$ cat src/rtl/pcileech_sysctl.sv
// pcileech_sysctl: board-level system control block -- reset stretcher, button
// synchroniser/debouncer, free-running 64-bit tick counter and N-channel LED driver.
module pcileech_sysctl #(
    parameter int unsigned              PARAM_NUM_BTN       = 2,
    parameter int unsigned              PARAM_NUM_LED       = 3,
    parameter int unsigned              PARAM_RST_HOLD      = 64,
    parameter logic [PARAM_NUM_BTN-1:0] PARAM_BTN_RST_MASK  = PARAM_NUM_BTN'(2'b10),
    parameter int unsigned              PARAM_DEBOUNCE      = 1000000,
    parameter int unsigned              PARAM_STRETCH       = 4194304,
    parameter int unsigned              PARAM_HEARTBEAT_BIT = 26
) (
    input  logic                         clk,
    input  logic                         rst,
    input  logic [PARAM_NUM_BTN-1:0]     btn_raw,
    input  logic [PARAM_NUM_LED-1:0]     led_src,
    input  logic [2*PARAM_NUM_LED-1:0]   led_mode,
    input  logic                         led_invert,
    output logic [63:0]                  tickcount64,
    output logic                         rst_sys,
    output logic                         rst_ext_n,
    output logic [PARAM_NUM_BTN-1:0]     btn_db,
    output logic [PARAM_NUM_BTN-1:0]     btn_press,
    output logic [PARAM_NUM_LED-1:0]     led
);

    localparam int unsigned TICK_W = 64;
    localparam int unsigned DB_W   = (PARAM_DEBOUNCE > 1) ? $clog2(PARAM_DEBOUNCE) : 1;
    localparam int unsigned SC_W   = (PARAM_STRETCH  > 1) ? $clog2(PARAM_STRETCH)  : 1;
    localparam int unsigned HC_W   = (PARAM_RST_HOLD > 1) ? $clog2(PARAM_RST_HOLD) : 1;

    localparam logic [DB_W-1:0] DB_LAST = DB_W'(PARAM_DEBOUNCE - 1);
    localparam logic [SC_W-1:0] SC_LAST = SC_W'(PARAM_STRETCH - 1);
    localparam logic [HC_W-1:0] HC_LAST = HC_W'(PARAM_RST_HOLD - 1);
    localparam logic [5:0]      HB_IDX  = 6'(PARAM_HEARTBEAT_BIT);

    typedef enum logic {
        ST_HOLD = 1'b0,
        ST_RUN  = 1'b1
    } state_e;

    // ------------------------------------------------------------------
    // Free-running tick counter
    // ------------------------------------------------------------------
    logic [TICK_W-1:0] tick_q;
    logic [TICK_W-1:0] tick_d;

    always_comb begin
        tick_d = tick_q + TICK_W'(1);
    end

    always_ff @(posedge clk) begin
        if (rst) begin
            tick_q <= '0;
        end else begin
            tick_q <= tick_d;
        end
    end

    // ------------------------------------------------------------------
    // Button synchroniser and debouncer
    // ------------------------------------------------------------------
    logic [PARAM_NUM_BTN-1:0]           sync1_q;
    logic [PARAM_NUM_BTN-1:0]           sync2_q;
    logic [PARAM_NUM_BTN-1:0][DB_W-1:0] db_cnt_q;
    logic [PARAM_NUM_BTN-1:0][DB_W-1:0] db_cnt_d;
    logic [PARAM_NUM_BTN-1:0]           db_q;
    logic [PARAM_NUM_BTN-1:0]           db_d;
    logic [PARAM_NUM_BTN-1:0]           press_q;
    logic [PARAM_NUM_BTN-1:0]           press_d;

    // Any sample that agrees with the current debounced level restarts the count.
    always_comb begin
        db_d     = db_q;
        db_cnt_d = '0;
        for (int i = 0; i < int'(PARAM_NUM_BTN); i++) begin
            if (sync2_q[i] != db_q[i]) begin
                if (db_cnt_q[i] == DB_LAST) begin
                    db_d[i] = ~db_q[i];
                end else begin
                    db_cnt_d[i] = db_cnt_q[i] + DB_W'(1);
                end
            end
        end
        press_d = db_d & ~db_q;
    end

    always_ff @(posedge clk) begin
        if (rst) begin
            sync1_q  <= '0;
            sync2_q  <= '0;
            db_cnt_q <= '0;
            db_q     <= '0;
            press_q  <= '0;
        end else begin
            sync1_q  <= btn_raw;
            sync2_q  <= sync1_q;
            db_cnt_q <= db_cnt_d;
            db_q     <= db_d;
            press_q  <= press_d;
        end
    end

    // ------------------------------------------------------------------
    // Reset stretcher FSM
    // ------------------------------------------------------------------
    state_e           state_q;
    state_e           state_d;
    logic [HC_W-1:0]  hc_q;
    logic [HC_W-1:0]  hc_d;
    logic             rst_sys_q;
    logic             rst_ext_n_q;
    logic             btn_rst_c;

    always_comb begin
        btn_rst_c = |(db_q & PARAM_BTN_RST_MASK);
    end

    always_comb begin
        state_d = state_q;
        hc_d    = hc_q;
        case (state_q)
            ST_HOLD: begin
                if (btn_rst_c) begin
                    hc_d = '0;
                end else if (hc_q == HC_LAST) begin
                    state_d = ST_RUN;
                    hc_d    = '0;
                end else begin
                    hc_d = hc_q + HC_W'(1);
                end
            end
            ST_RUN: begin
                if (btn_rst_c) begin
                    state_d = ST_HOLD;
                    hc_d    = '0;
                end
            end
        endcase
    end

    // Outputs follow the next state so rst_sys drops on the same edge the FSM enters RUN.
    always_ff @(posedge clk) begin
        if (rst) begin
            state_q     <= ST_HOLD;
            hc_q        <= '0;
            rst_sys_q   <= 1'b1;
            rst_ext_n_q <= 1'b0;
        end else begin
            state_q     <= state_d;
            hc_q        <= hc_d;
            rst_sys_q   <= (state_d == ST_HOLD);
            rst_ext_n_q <= (state_d != ST_HOLD);
        end
    end

    // ------------------------------------------------------------------
    // LED channels
    // ------------------------------------------------------------------
    logic [PARAM_NUM_LED-1:0][SC_W-1:0] sc_q;
    logic [PARAM_NUM_LED-1:0][SC_W-1:0] sc_d;
    logic [PARAM_NUM_LED-1:0]           led_stretch_c;
    logic [PARAM_NUM_LED-1:0]           led_raw_c;
    logic [PARAM_NUM_LED-1:0]           led_q;
    logic [PARAM_NUM_LED-1:0]           led_d;
    logic                               hb_c;

    // The stretch counter runs regardless of mode so switching to stretch mode shows recent activity.
    always_comb begin
        hb_c          = tick_q[HB_IDX];
        sc_d          = sc_q;
        led_stretch_c = '0;
        led_raw_c     = '0;
        led_d         = '0;
        for (int i = 0; i < int'(PARAM_NUM_LED); i++) begin
            if (led_src[i]) begin
                sc_d[i] = SC_LAST;
            end else if (sc_q[i] != '0) begin
                sc_d[i] = sc_q[i] - SC_W'(1);
            end
            led_stretch_c[i] = led_src[i] | (sc_q[i] != '0);
            case (led_mode[2*i +: 2])
                2'b00:   led_raw_c[i] = 1'b0;
                2'b01:   led_raw_c[i] = led_src[i];
                2'b10:   led_raw_c[i] = led_stretch_c[i];
                default: led_raw_c[i] = hb_c ^ led_src[i];
            endcase
            led_d[i] = led_raw_c[i] ^ led_invert;
        end
    end

    always_ff @(posedge clk) begin
        if (rst) begin
            sc_q  <= '0;
            led_q <= '0;
        end else begin
            sc_q  <= sc_d;
            led_q <= led_d;
        end
    end

    assign tickcount64 = tick_q;
    assign rst_sys     = rst_sys_q;
    assign rst_ext_n   = rst_ext_n_q;
    assign btn_db      = db_q;
    assign btn_press   = press_q;
    assign led         = led_q;

endmodule

$ cat config.mk
export PLATFORM = ihp-sg13g2
export DESIGN_NAME = pcileech_sysctl
export DESIGN_NICKNAME = d
export VERILOG_FILES = /design/src/rtl/pcileech_sysctl.sv
export SDC_FILE = /design/constraint.sdc
export NUM_CORES = 1
export LEC_CHECK = 0
export BUFFER_PORTS_ARGS = -buffer_cell sg13g2_buf_2
export CORE_ASPECT_RATIO = 1.4
export CORE_MARGIN = 22
export CORE_UTILIZATION = 28
export DETAILED_ROUTE_END_ITERATION = 16
export HOLD_SLACK_MARGIN = 0.05
export PLACE_DENSITY_LB_ADDON = 0.05
export SLEW_MARGIN = 15
export SYNTH_ARGS = -nofsm -noshare
export SYNTH_HDL_FRONTEND = slang
export SYNTH_SLANG_ARGS = --single-unit
$ cat constraint.sdc
create_clock -name clk -period 1.68 [get_ports clk]
set_input_delay 0.42 -clock clk [delete_from_list [all_inputs] [get_ports clk]]
set_output_delay 0.42 -clock clk [all_outputs]
set_load 0.005 [all_outputs]
==> impl_results.md, run 1 <==
- Power Density: 571 nW/µm²
- Total placed cells including tap cells: 1306
- Hold WC Path Type: register to register
- Worst-margin pin slew: 0.407 ns
- Ant diodes: 0
- Setup-failing EPs final: 0
- Post-route insts no fill: around 1400
- Global-route wire length before repair: 51000 µm
- Fin. Hold Viols: 0
- Metal4 wire length: 38 µm
- DRC Markers: 0
- Worst-path maximum fanout: 8
- Number of synthesized register bits: 189
- Layout cell share with drive strength beyond 1: between 10% and 20%
- Worst vdd ir: between 5 and 6 mV
- Chip height: 342 µm
- Die ar.: around 90000 µm²
- Tapcell count: 0
- Total Wirelength: 32400 µm
- CP required: about 1.8 ns
- Fin. max-slew vios: 0
- Max Root-Sink Buffers: 3
- Failing checks: fanout limit
- CTS clock-pin slew for the worst setup and hold paths: 0.02 ns
- Row cnt: between 70 and 80
- Min Hold Slack: around 0.26 ns
- Top-Level Pins: 87
- Initial antenna violation count: 0
- Avg Cell Area, Syn: 17.4 µm²
- Starting density of the core: about 28%
- Wirelength per Cell: 23.7 µm
- Port buffer count: 86
- Post-route ant nets: 0
- H-tree Lvls: 5
- Metal2 Wirelength: 18900 µm
- CTS Root Cell: buf_16
- RSZ-0062 raised after global routing: false
- WL Metal3: 13400 µm
- Crit path DAT: around 1.7 ns
- CP Capture Type: register
- Critical Path Source Type: register
- Area growth, synth to finish: 24.5%
- Outcome: complete, but fails checks
- Final period util: 93.4%
- GP Congestion: 0.515
- Pleak: around 2600 nW
- Mapped Cells: 1018
- Final Util: about a third
- Setup TNS: 0 ns
- Crit Path Category: register to register
- CTS sink cnt: 189
- Pins over their fanout limit: 1
- Register-to-register setup slack: ~0.11 ns
- Core ar.: 62700 µm²
- Yosys cell types: 37
- Initial DRT Pass Iterations: 4
- Headroom to the max-slew limit: between 80% and 90%
- Post-DP HPWL: 24400 µm
- Fmax: between 600 and 700 MHz
- Fin crit period: between 1.5 and 2 ns
- Largest net degree at the start of global routing: 17
- CTS buffer count: 49
- Worst Clk Skew: 0.00468 ns
- Die width: 257 µm
- Worst hold stages: 1
- Vias post-DR: roughly 7400
- Post-Syn Area: about 18000 µm²
- Vias/cell: roughly 5.4
- Yosys warnings: 1
- Nets: 1378
- DRT iter0 DRCs: around 320
- GRT overflow: 0
- Register area share after synthesis: between 50% and 60%
- Register-to-Register Path Depth: 9
- CTS tree: built
- Vias in the first global route: roughly 7700
- Worst skew pair latency: around 0.29 ns
- GRT Util Overall: ~5%
- DR top layer: Metal4
- Max-cap violation count: 0
-- worst paths after layout --
path                                                start                          to
worst max-delay path            tickcount64[9]$_SDFF_PP0_  tickcount64[46]$_SDFF_PP0_
worst min-delay path                sync1_q[0]$_SDFF_PP0_       sync2_q[0]$_SDFF_PP0_
worst max register to register  tickcount64[9]$_SDFF_PP0_  tickcount64[46]$_SDFF_PP0_
worst min register to register      sync1_q[0]$_SDFF_PP0_       sync2_q[0]$_SDFF_PP0_
-- what timing repair did --
item	CTS	global route
setup endpoints to repair	0	10
resized for setup	0	3
setup buffers	0	7
hold buffers	0	0
-- report_power, final --
| part | switching, mW | total (mW) | internal [mW] |
|---|---|---|---|
| registers | 0.0849 | 6.33 | 6.24 |
| logic | 0.245 | 0.398 | 0.152 |
| clock network | 1.66 | 5.89 | 4.23 |
| total | 1.99 | 12.6 | 10.6 |
-- logic make-up (layout without fill, tap and decap cells) --
group           after synthesis  in the layout  share of synthesized area [%]
compound gates              167            167                           8.89
xor+xnor                    114            114                           9.32
buf+inv                      97            256                           5.14
flops                       189            189                           52.1
mux                           6              6                          0.613
other cells                   1            189                         0.0409
simple gates                444            444                           23.9
-- routing by layer --
layer | vias up | global-route usage, %
Metal1 | 4185 | -
Metal3 | 12 | 7.56
Metal2 | 3213 | 13.0
Metal4 | 0 | 0
Metal5 | - | 0
-- layout by cell type (no fill, tap or decap), types with 6 or more instances in the layout --
master    netlist  routed
tiehi           1     189
dfrbpq_1      189     187
nor2_1        120     120
a21oi_1       104     104
buf_2          16     101
buf_1          38      72
xor2_1         63      63
xnor2_1        51      51
nand2_1        50      50
o21ai_1        50      50
buf_16          1      49
nand4_1        44      44
nand3_1        41      41
inv_1          27      30
nor3_1         29      29
or3_1          26      26
nor4_1         25      25
and2_1         18      18
and4_1         17      17
nor2b_1        17      17
or2_1          11      11
nand2b_1       11      11
or4_1           8       8
mux2_1          6       6
and3_1          6       6
-- cell usage after synthesis (all sizes together) --
master	count	share of area, %
a21o	2	0.14
a21oi	109	5.7
a221oi	5	0.41
a22oi	1	0.061
and2	18	0.92
and3	6	0.43
and4	17	1.4
buf	70	4.3
dfrbpq	189	52
inv	27	0.83
mux2	6	0.61
nand2	51	2.1
nand2b	11	0.56
nand3	41	2.1
nand3b	5	0.36
nand4	44	2.7
nor2	121	5.0
nor2b	17	0.87
nor3	33	1.8
nor4	30	2.1
o21ai	50	2.6
or2	11	0.56
or3	31	2.3
or4	8	0.65
tiehi	1	0.041
xnor2	51	4.2
xor2	63	5.1
-- sequential cells by signal, indices dropped and copies added, names as in the netlist --
name / count
btn_db: 2
btn_press: 2
db_cnt_q: 40
hc_q: 6
led: 3
rst_ext_n: 1
rst_sys: 1
sc_q: 66
sync1_q: 2
sync2_q: 2
tickcount64: 64
-- area by class of cell --
cell class              instances  area, µm²
fillers                      4166      40600
inverters                      27        147
flip-flops and latches        189       9260
tie cells                     189       1370
clock inverters                 3       16.3
clock buffers                  49       2220
repair buffers                177       1510
multi-input cells             731       7580
-- critical path: stages (launching register included) --
cell and delay [ns]:
dfrbpq_1 0.22, nand4_1 0.17, nor4_2 0.20, buf_2 0.15, nand4_1 0.13, buf_4 0.13
buf_4 0.08, buf_2 0.10, or3_2 0.18, a21oi_1 0.07
-- stage by stage --
step	power, mW	area, µm²	setup slack (ns)
finish	12.6	22100	0.110
global route	13.0	22100	0.0217
CTS	12.7	22100	0.0124
detailed placement	6.77	19800	0.0271
global placement	6.77	19800	0.151
floorplan	6.65	19100	0.292
Note: power is estimated with default switching activity, not from simulation.
==> run 2: changes to the inputs <==
--- a/config.mk
+++ b/config.mk
@@ -11,7 +11,7 @@
 export CORE_UTILIZATION = 28
 export DETAILED_ROUTE_END_ITERATION = 16
 export HOLD_SLACK_MARGIN = 0.05
-export PLACE_DENSITY_LB_ADDON = 0.05
+export PLACE_DENSITY = 0.51
 export SLEW_MARGIN = 15
 export SYNTH_ARGS = -nofsm -noshare
 export SYNTH_HDL_FRONTEND = slang
==> constraint.sdc (replaced) <==
create_clock -name clk -period 2 [get_ports clk]
set_input_delay 0.5 -clock clk [delete_from_list [all_inputs] [get_ports clk]]
set_output_delay 0.5 -clock clk [all_outputs]
set_load 0.005 [all_outputs]
==> run 2 against run 1 <==
  * The flow still finishes with violations (fanout limit)
  * Worst hold slack improved by 0.013 ns
  * First-iteration DRC count decreased by 36%
  * Clock skew increased by 0.0016 ns
  * Worst setup slack improved by 0.24 ns
  * Final area decreased by 1.1%
  * Sequential power decreased by 16%
  * Wire length decreased by 7.9%
  * Clock-buffer cell count unchanged
  * Clock power decreased by 16%
  * Via count increased by 0.39%
  * Sequential share of layout area increased by 0.47 points
  * Critical path depth decreased by 2
==> impl_results.md, run 2 (same netlist as run 1, synthesis figures left out) <==
- CTS buffer count: just under 50
- Post-route ant nets: 0
- CTS tree: built
- Crit Path Category: register to register
- Worst hold stages: 1
- Fmax: roughly 600 MHz
- CP Capture Type: register
- Min Hold Slack: 0.269 ns
- Vias post-DR: between 7000 and 8000
- Largest register FFs: between 60 and 70
- Pins over their fanout limit: 1
- CP top delay family: simple AND/OR/NAND/NOR gates
- Setup TNS: 0 ns
- CTS Root Cell: buf_16
- Resized Gates After CTS: 0
- Global-route wire length before repair: roughly 47000 µm
- Critical path depth: 7
- Max Root-Sink Buffers: 3
- Outcome: complete, but fails checks
- Fin. Hold Viols: 0
- Die ar.: 87800 µm²
- Quantity of hold-fixing buffers added after cts: 0
- Worst skew pair latency: about 0.3 ns
- RSZ-0062 raised after global routing: false
- Pleak: 2660 nW
- Fin. max-slew vios: 0
- Failing checks: fanout limit
- Largest stage delay, worst path: approximately 0.33 ns
- Core ar.: between 60000 and 70000 µm²
- H-tree Lvls: 5
- Setup-failing EPs final: 0
- Crit path DAT: about 1.8 ns
- Hold WC Path Type: register to register
- DRT iter0 DRCs: between 200 and 250
- Ant diodes: 0
- Metal4 wire length: between 150 and 200 µm
- Port buffer count: 86
- Wirelength per Cell: 22.3 µm
- Vias in the first global route: ~7600
- Worst-path maximum fanout: 8
- Slowest-stage cell, CP: nand4_1
- Worst vdd ir: ~4.6 mV
- Metal2 Wirelength: roughly 17000 µm
- Bufs and invs on worst path: 2
- Most frequent cells in the layout: 189 x dfrbpq_1, 189 x tiehi, 120 x nor2_1
- CTS sink cnt: about 190
- Total Wirelength: 29800 µm
- Tapcell count: 0
- Post-DP HPWL: ~22000 µm
- Die width: ~260 µm
- Worst-margin pin slew: around 0.45 ns
- Vias/cell: ~5.6
- Power Density: about 480 nW/µm²
- Final period util: between 80% and 90%
- CTS clock-pin slew for the worst setup and hold paths: approximately 0.020 ns
- Initial DRT Pass Iterations: 4
- Layout cell share with drive strength beyond 1: roughly an eighth
- Fin crit period: 1.65 ns
- DRC Markers: 0
- Area growth, synth to finish: 23.1%
- Starting density of the core: 28.3%
- GP Congestion: slightly above 0.5
- Largest net degree at the start of global routing: 17
- Top-Level Pins: a little under 90
- Largest Register: sc_q
- Chip height: around 340 µm
- Crit path cell chain: nand4_1, nor4_1, nand4_1, buf_1, buf_1, or3_1, a21oi_1
- WL Metal3: around 13000 µm
- Setup Fix Bufs, Post-CTS: 0
- Nets: roughly 1400
- CP required: around 2.2 ns
- GRT overflow: 0
- GRT Util Overall: 4.57%
- Critical Path Source Type: register
- Initial antenna violation count: 0
- Row cnt: 78
- Register-to-Register Path Depth: 7
- Headroom to the max-slew limit: 82.0%
- Max-cap violation count: 0
- Worst Clk Skew: roughly 0.0063 ns
[run 2: changes by cell type in the layout (fill, tap and decap cells not counted), sizes merged]
cell / change
buf: -26
[run 2: final timing paths]
check,endpoint,start,slack (ns)
max reg2reg,tickcount64[54]$_SDFF_PP0_,tickcount64[44]$_SDFF_PP0_,0.35
min reg2reg,sync2_q[0]$_SDFF_PP0_,sync1_q[0]$_SDFF_PP0_,0.27
max,tickcount64[54]$_SDFF_PP0_,tickcount64[44]$_SDFF_PP0_,0.35
min,sync2_q[0]$_SDFF_PP0_,sync1_q[0]$_SDFF_PP0_,0.27
[run 2: routing by layer]
layer	part of all wire (%)	track usage (%)
Metal5	0	0
Metal4	0.57	0.0148
Metal3	43	7.08
Metal2	57	11.6
[run 2: power breakdown]
group	total (mW)	switching, mW	internal, mW
sequential	5.31	0.0692	5.24
clock	4.94	1.39	3.55
combinational	0.324	0.200	0.124
[run 2: layout make-up]
class                   count  area (µm²)
repair buffers            151        1260
tie cells                 189        1370
flip-flops and latches    189        9260
clock buffers              49        2220
fillers                  4045       40800
multi-input cells         731        7580
inverters                  27         147
clock inverters             3        16.3
[run 2: per-stage QoR]
| stage | utilization (%) | total power [mW] | area (µm²) | setup slack (ns) | instances |
|---|---|---|---|---|---|
| finish | 34.9 | 10.6 | 21900 | 0.350 | 1339 |
| global route | 34.9 | 10.9 | 21900 | 0.134 | 1339 |
| CTS | 34.9 | 10.7 | 21900 | 0.294 | 1339 |
| detailed placement | 31.3 | 5.67 | 19600 | 0.330 | 1287 |
| global placement | 31.3 | 5.67 | 19600 | 0.316 | 1287 |
| floorplan | - | 5.59 | 19100 | 0.612 | 1206 |
==> run 3: changes to the inputs <==
--- a/config.mk
+++ b/config.mk
@@ -11,7 +11,7 @@
 export CORE_UTILIZATION = 28
 export DETAILED_ROUTE_END_ITERATION = 16
 export HOLD_SLACK_MARGIN = 0.05
-export PLACE_DENSITY = 0.51
+export PLACE_DENSITY = 0.52
 export SLEW_MARGIN = 15
 export SYNTH_ARGS = -nofsm -noshare
 export SYNTH_HDL_FRONTEND = slang
==> constraint.sdc (replaced) <==
create_clock -name clk -period 1.4 [get_ports clk]
set_input_delay 0.35 -clock clk [delete_from_list [all_inputs] [get_ports clk]]
set_output_delay 0.35 -clock clk [all_outputs]
set_load 0.005 [all_outputs]
==> run 3 against run 2 <==
  * The run still ends with fanout limit unresolved
  * Wire length up 3.4%
  * Clock-buffer cell count unchanged
  * Core utilization up 1.9 points
  * Non-clock buffer count up 117
  * Maximum frequency up 22%
  * Final cell count up 8.7%
  * Critical endpoint is now tickcount64[59]$_SDFF_PP0_
  * Highest routed layer unchanged
==> impl_results.md, run 3 (same netlist as run 1, synthesis figures left out) <==
- Crit path cell chain: nand4_1, nor4_2, buf_8, nand4_1, buf_2, buf_8, or3_1, a21oi_2
- Fin. Hold Viols: 0
- Initial antenna violation count: 0
- Fin. max-slew vios: 0
- Global-route wire length before repair: just over 50000 µm
- Pins over their fanout limit: 1
- Port buffer count: 86
- Fmax: 737 MHz
- CP required: around 1.6 ns
- Worst-path maximum fanout: 6
- DR top layer: Metal4
- GRT Util Overall: ~4.8%
- Slowest-stage cell, CP: nor4_2
- Nets: 1469
- Max Root-Sink Buffers: 3
- Vias post-DR: between 7000 and 8000
- Metal4 wire length: approximately 370 µm
- CP top delay family: simple AND/OR/NAND/NOR gates
- Register area: between 9000 and 10000 µm²
- DRC Markers: 0
- Quantity of hold-fixing buffers added after cts: 0
- CTS clock-pin slew for the worst setup and hold paths: 0.02 ns
- Largest stage delay, worst path: approximately 0.21 ns
- H-tree Lvls: 5
- Commonest non-fill, non-tap cell in the layout: tiehi
- DRT iter0 DRCs: between 400 and 500
- Largest Register: sc_q
- Vias/cell: 5.36
- Total Wirelength: ~31000 µm
- Total Power: roughly 15 mW
- Pleak: about 2600 nW
- CP Capture Type: register
- Reg2reg start: tickcount64[0]$_SDFF_PP0_
- Max-cap violation count: 0
- Fin crit period: approximately 1.4 ns
- Largest net degree at the start of global routing: 17
- Tapcell count: 0
- Critical Path Source Type: register
- Worst skew pair latency: 0.30 ns
- Setup-failing EPs final: 0
- Bufs and invs on worst path: 3
- Register-to-Register Path Depth: 8
- R2r endpoint: tickcount64[59]$_SDFF_PP0_
- Wirelength per Cell: between 20 and 25 µm
- CTS sink cnt: 189
- CTS Root Cell: buf_16
- Headroom to the max-slew limit: about nine tenths
- Final period util: a little over nine tenths
- Register-to-register setup slack: between 0.04 and 0.05 ns
- Vias in the first global route: 8068
- Layout cell share with drive strength beyond 1: a little over an eighth
- Final Util: between 30 and 40%
- Row cnt: 78
- GP Congestion: slightly above 0.5
- Hold WC Path Type: input port to register
- CTS tree: built
- GRT overflow: 0
- Initial DRT Pass Iterations: 4
- Top-Level Pins: just under 90
- Worst vdd ir: ~6.5 mV
- Critical path depth: 8
- Worst-margin pin slew: between 0.2 and 0.3 ns
- Chip height: 342 µm
- Post-DP HPWL: ~23000 µm
- Critical path origin: tickcount64[0]$_SDFF_PP0_
- RSZ-0062 raised after global routing: true
- Metal2 Wirelength: around 18000 µm
- Die width: about 260 µm
- Outcome: complete, but fails checks
- Crit Path Category: register to register
- Die ar.: just under 90000 µm²
- Power Density: 658 nW/µm²
- Area growth, synth to finish: 29.6%
- CTS buffer count: 49
- Core ar.: between 60000 and 70000 µm²
- Ant diodes: 0
- Failing checks: fanout limit
- Area of the multi-input gates: roughly 7700 µm²
- Largest register FFs: between 60 and 70
- WL Metal3: 12400 µm
- Starting density of the core: between 20% and 30%
- End of the critical path: tickcount64[59]$_SDFF_PP0_
- Most frequent cells in the layout: 189 x tiehi, 186 x dfrbpq_1, 150 x buf_1
- Crit path DAT: between 1.5 and 2 ns
- Post-route ant nets: 0
- Worst Clk Skew: approximately 0.013 ns
- Fill cells: 3979
[run 3: layout make-up]
cell class              instances  area share [%]
tie cells                     189            5.96
repair buffers                268            10.2
clock inverters                 3          0.0709
clock buffers                  49            9.66
multi-input cells             731            33.3
inverters                      27           0.639
flip-flops and latches        189            40.3
[run 3: per-stage QoR]
stage	setup TNS, ns	instance area (µm²)	setup slack, ns	hold slack, ns	std cells
floorplan	0	19100	0.0124	0.246	1206
global placement	0	20400	0.0192	0.254	1385
detailed placement	0	20400	0.000459	0.252	1385
CTS	0	22700	0.00168	0.172	1439
global route	-0.206	23000	-0.0428	0.159	1456
finish	0	23000	0.0437	0.207	1456
[run 3: worst min path at each step]
stage	depth (start not counted)	to	from	slack (ns)
2_1_floorplan	1	sync2_q[0]$_SDFF_PP0_	sync1_q[0]$_SDFF_PP0_	0.25
3_3_place_gp	1	sync2_q[1]$_SDFF_PP0_	sync1_q[1]$_SDFF_PP0_	0.25
3_5_place_dp	1	sync2_q[1]$_SDFF_PP0_	sync1_q[1]$_SDFF_PP0_	0.25
4_1_cts	2	sync1_q[0]$_SDFF_PP0_	btn_raw[0]	0.17
5_1_grt	2	sync1_q[1]$_SDFF_PP0_	btn_raw[1]	0.16
6_report	2	sync1_q[1]$_SDFF_PP0_	btn_raw[1]	0.21
[run 3: power breakdown]
part | switching, mW | internal [mW]
clock network | 1.96 | 5.07
logic | 0.322 | 0.214
registers | 0.0836 | 7.49
total | 2.37 | 12.8
[run 3: what timing repair did]
action / 4_1_cts / 5_1_grt
setup endpoints to repair: 4 / 61
hold endpoints to repair: 0 / 0
gates resized for setup: 1 / 30
pin swaps: 3 / 30
setup buffers: 2 / 17
[run 3: worst register-to-register path, stage delays in order, from the launching register on]
cell and delay, ns:
dfrbpq_1 0.18, nand4_1 0.19, nor4_2 0.21, buf_8 0.13
nand4_1 0.12, buf_2 0.14, buf_8 0.09, or3_1 0.14
a21oi_2 0.07
[run 3: layer usage]
layer | global-route usage (%) | up-vias
Metal5 | 0 | -
Metal4 | 0.0296 | 0
Metal3 | 7.14 | 86
Metal2 | 12.7 | 3344
Metal1 | - | 4371
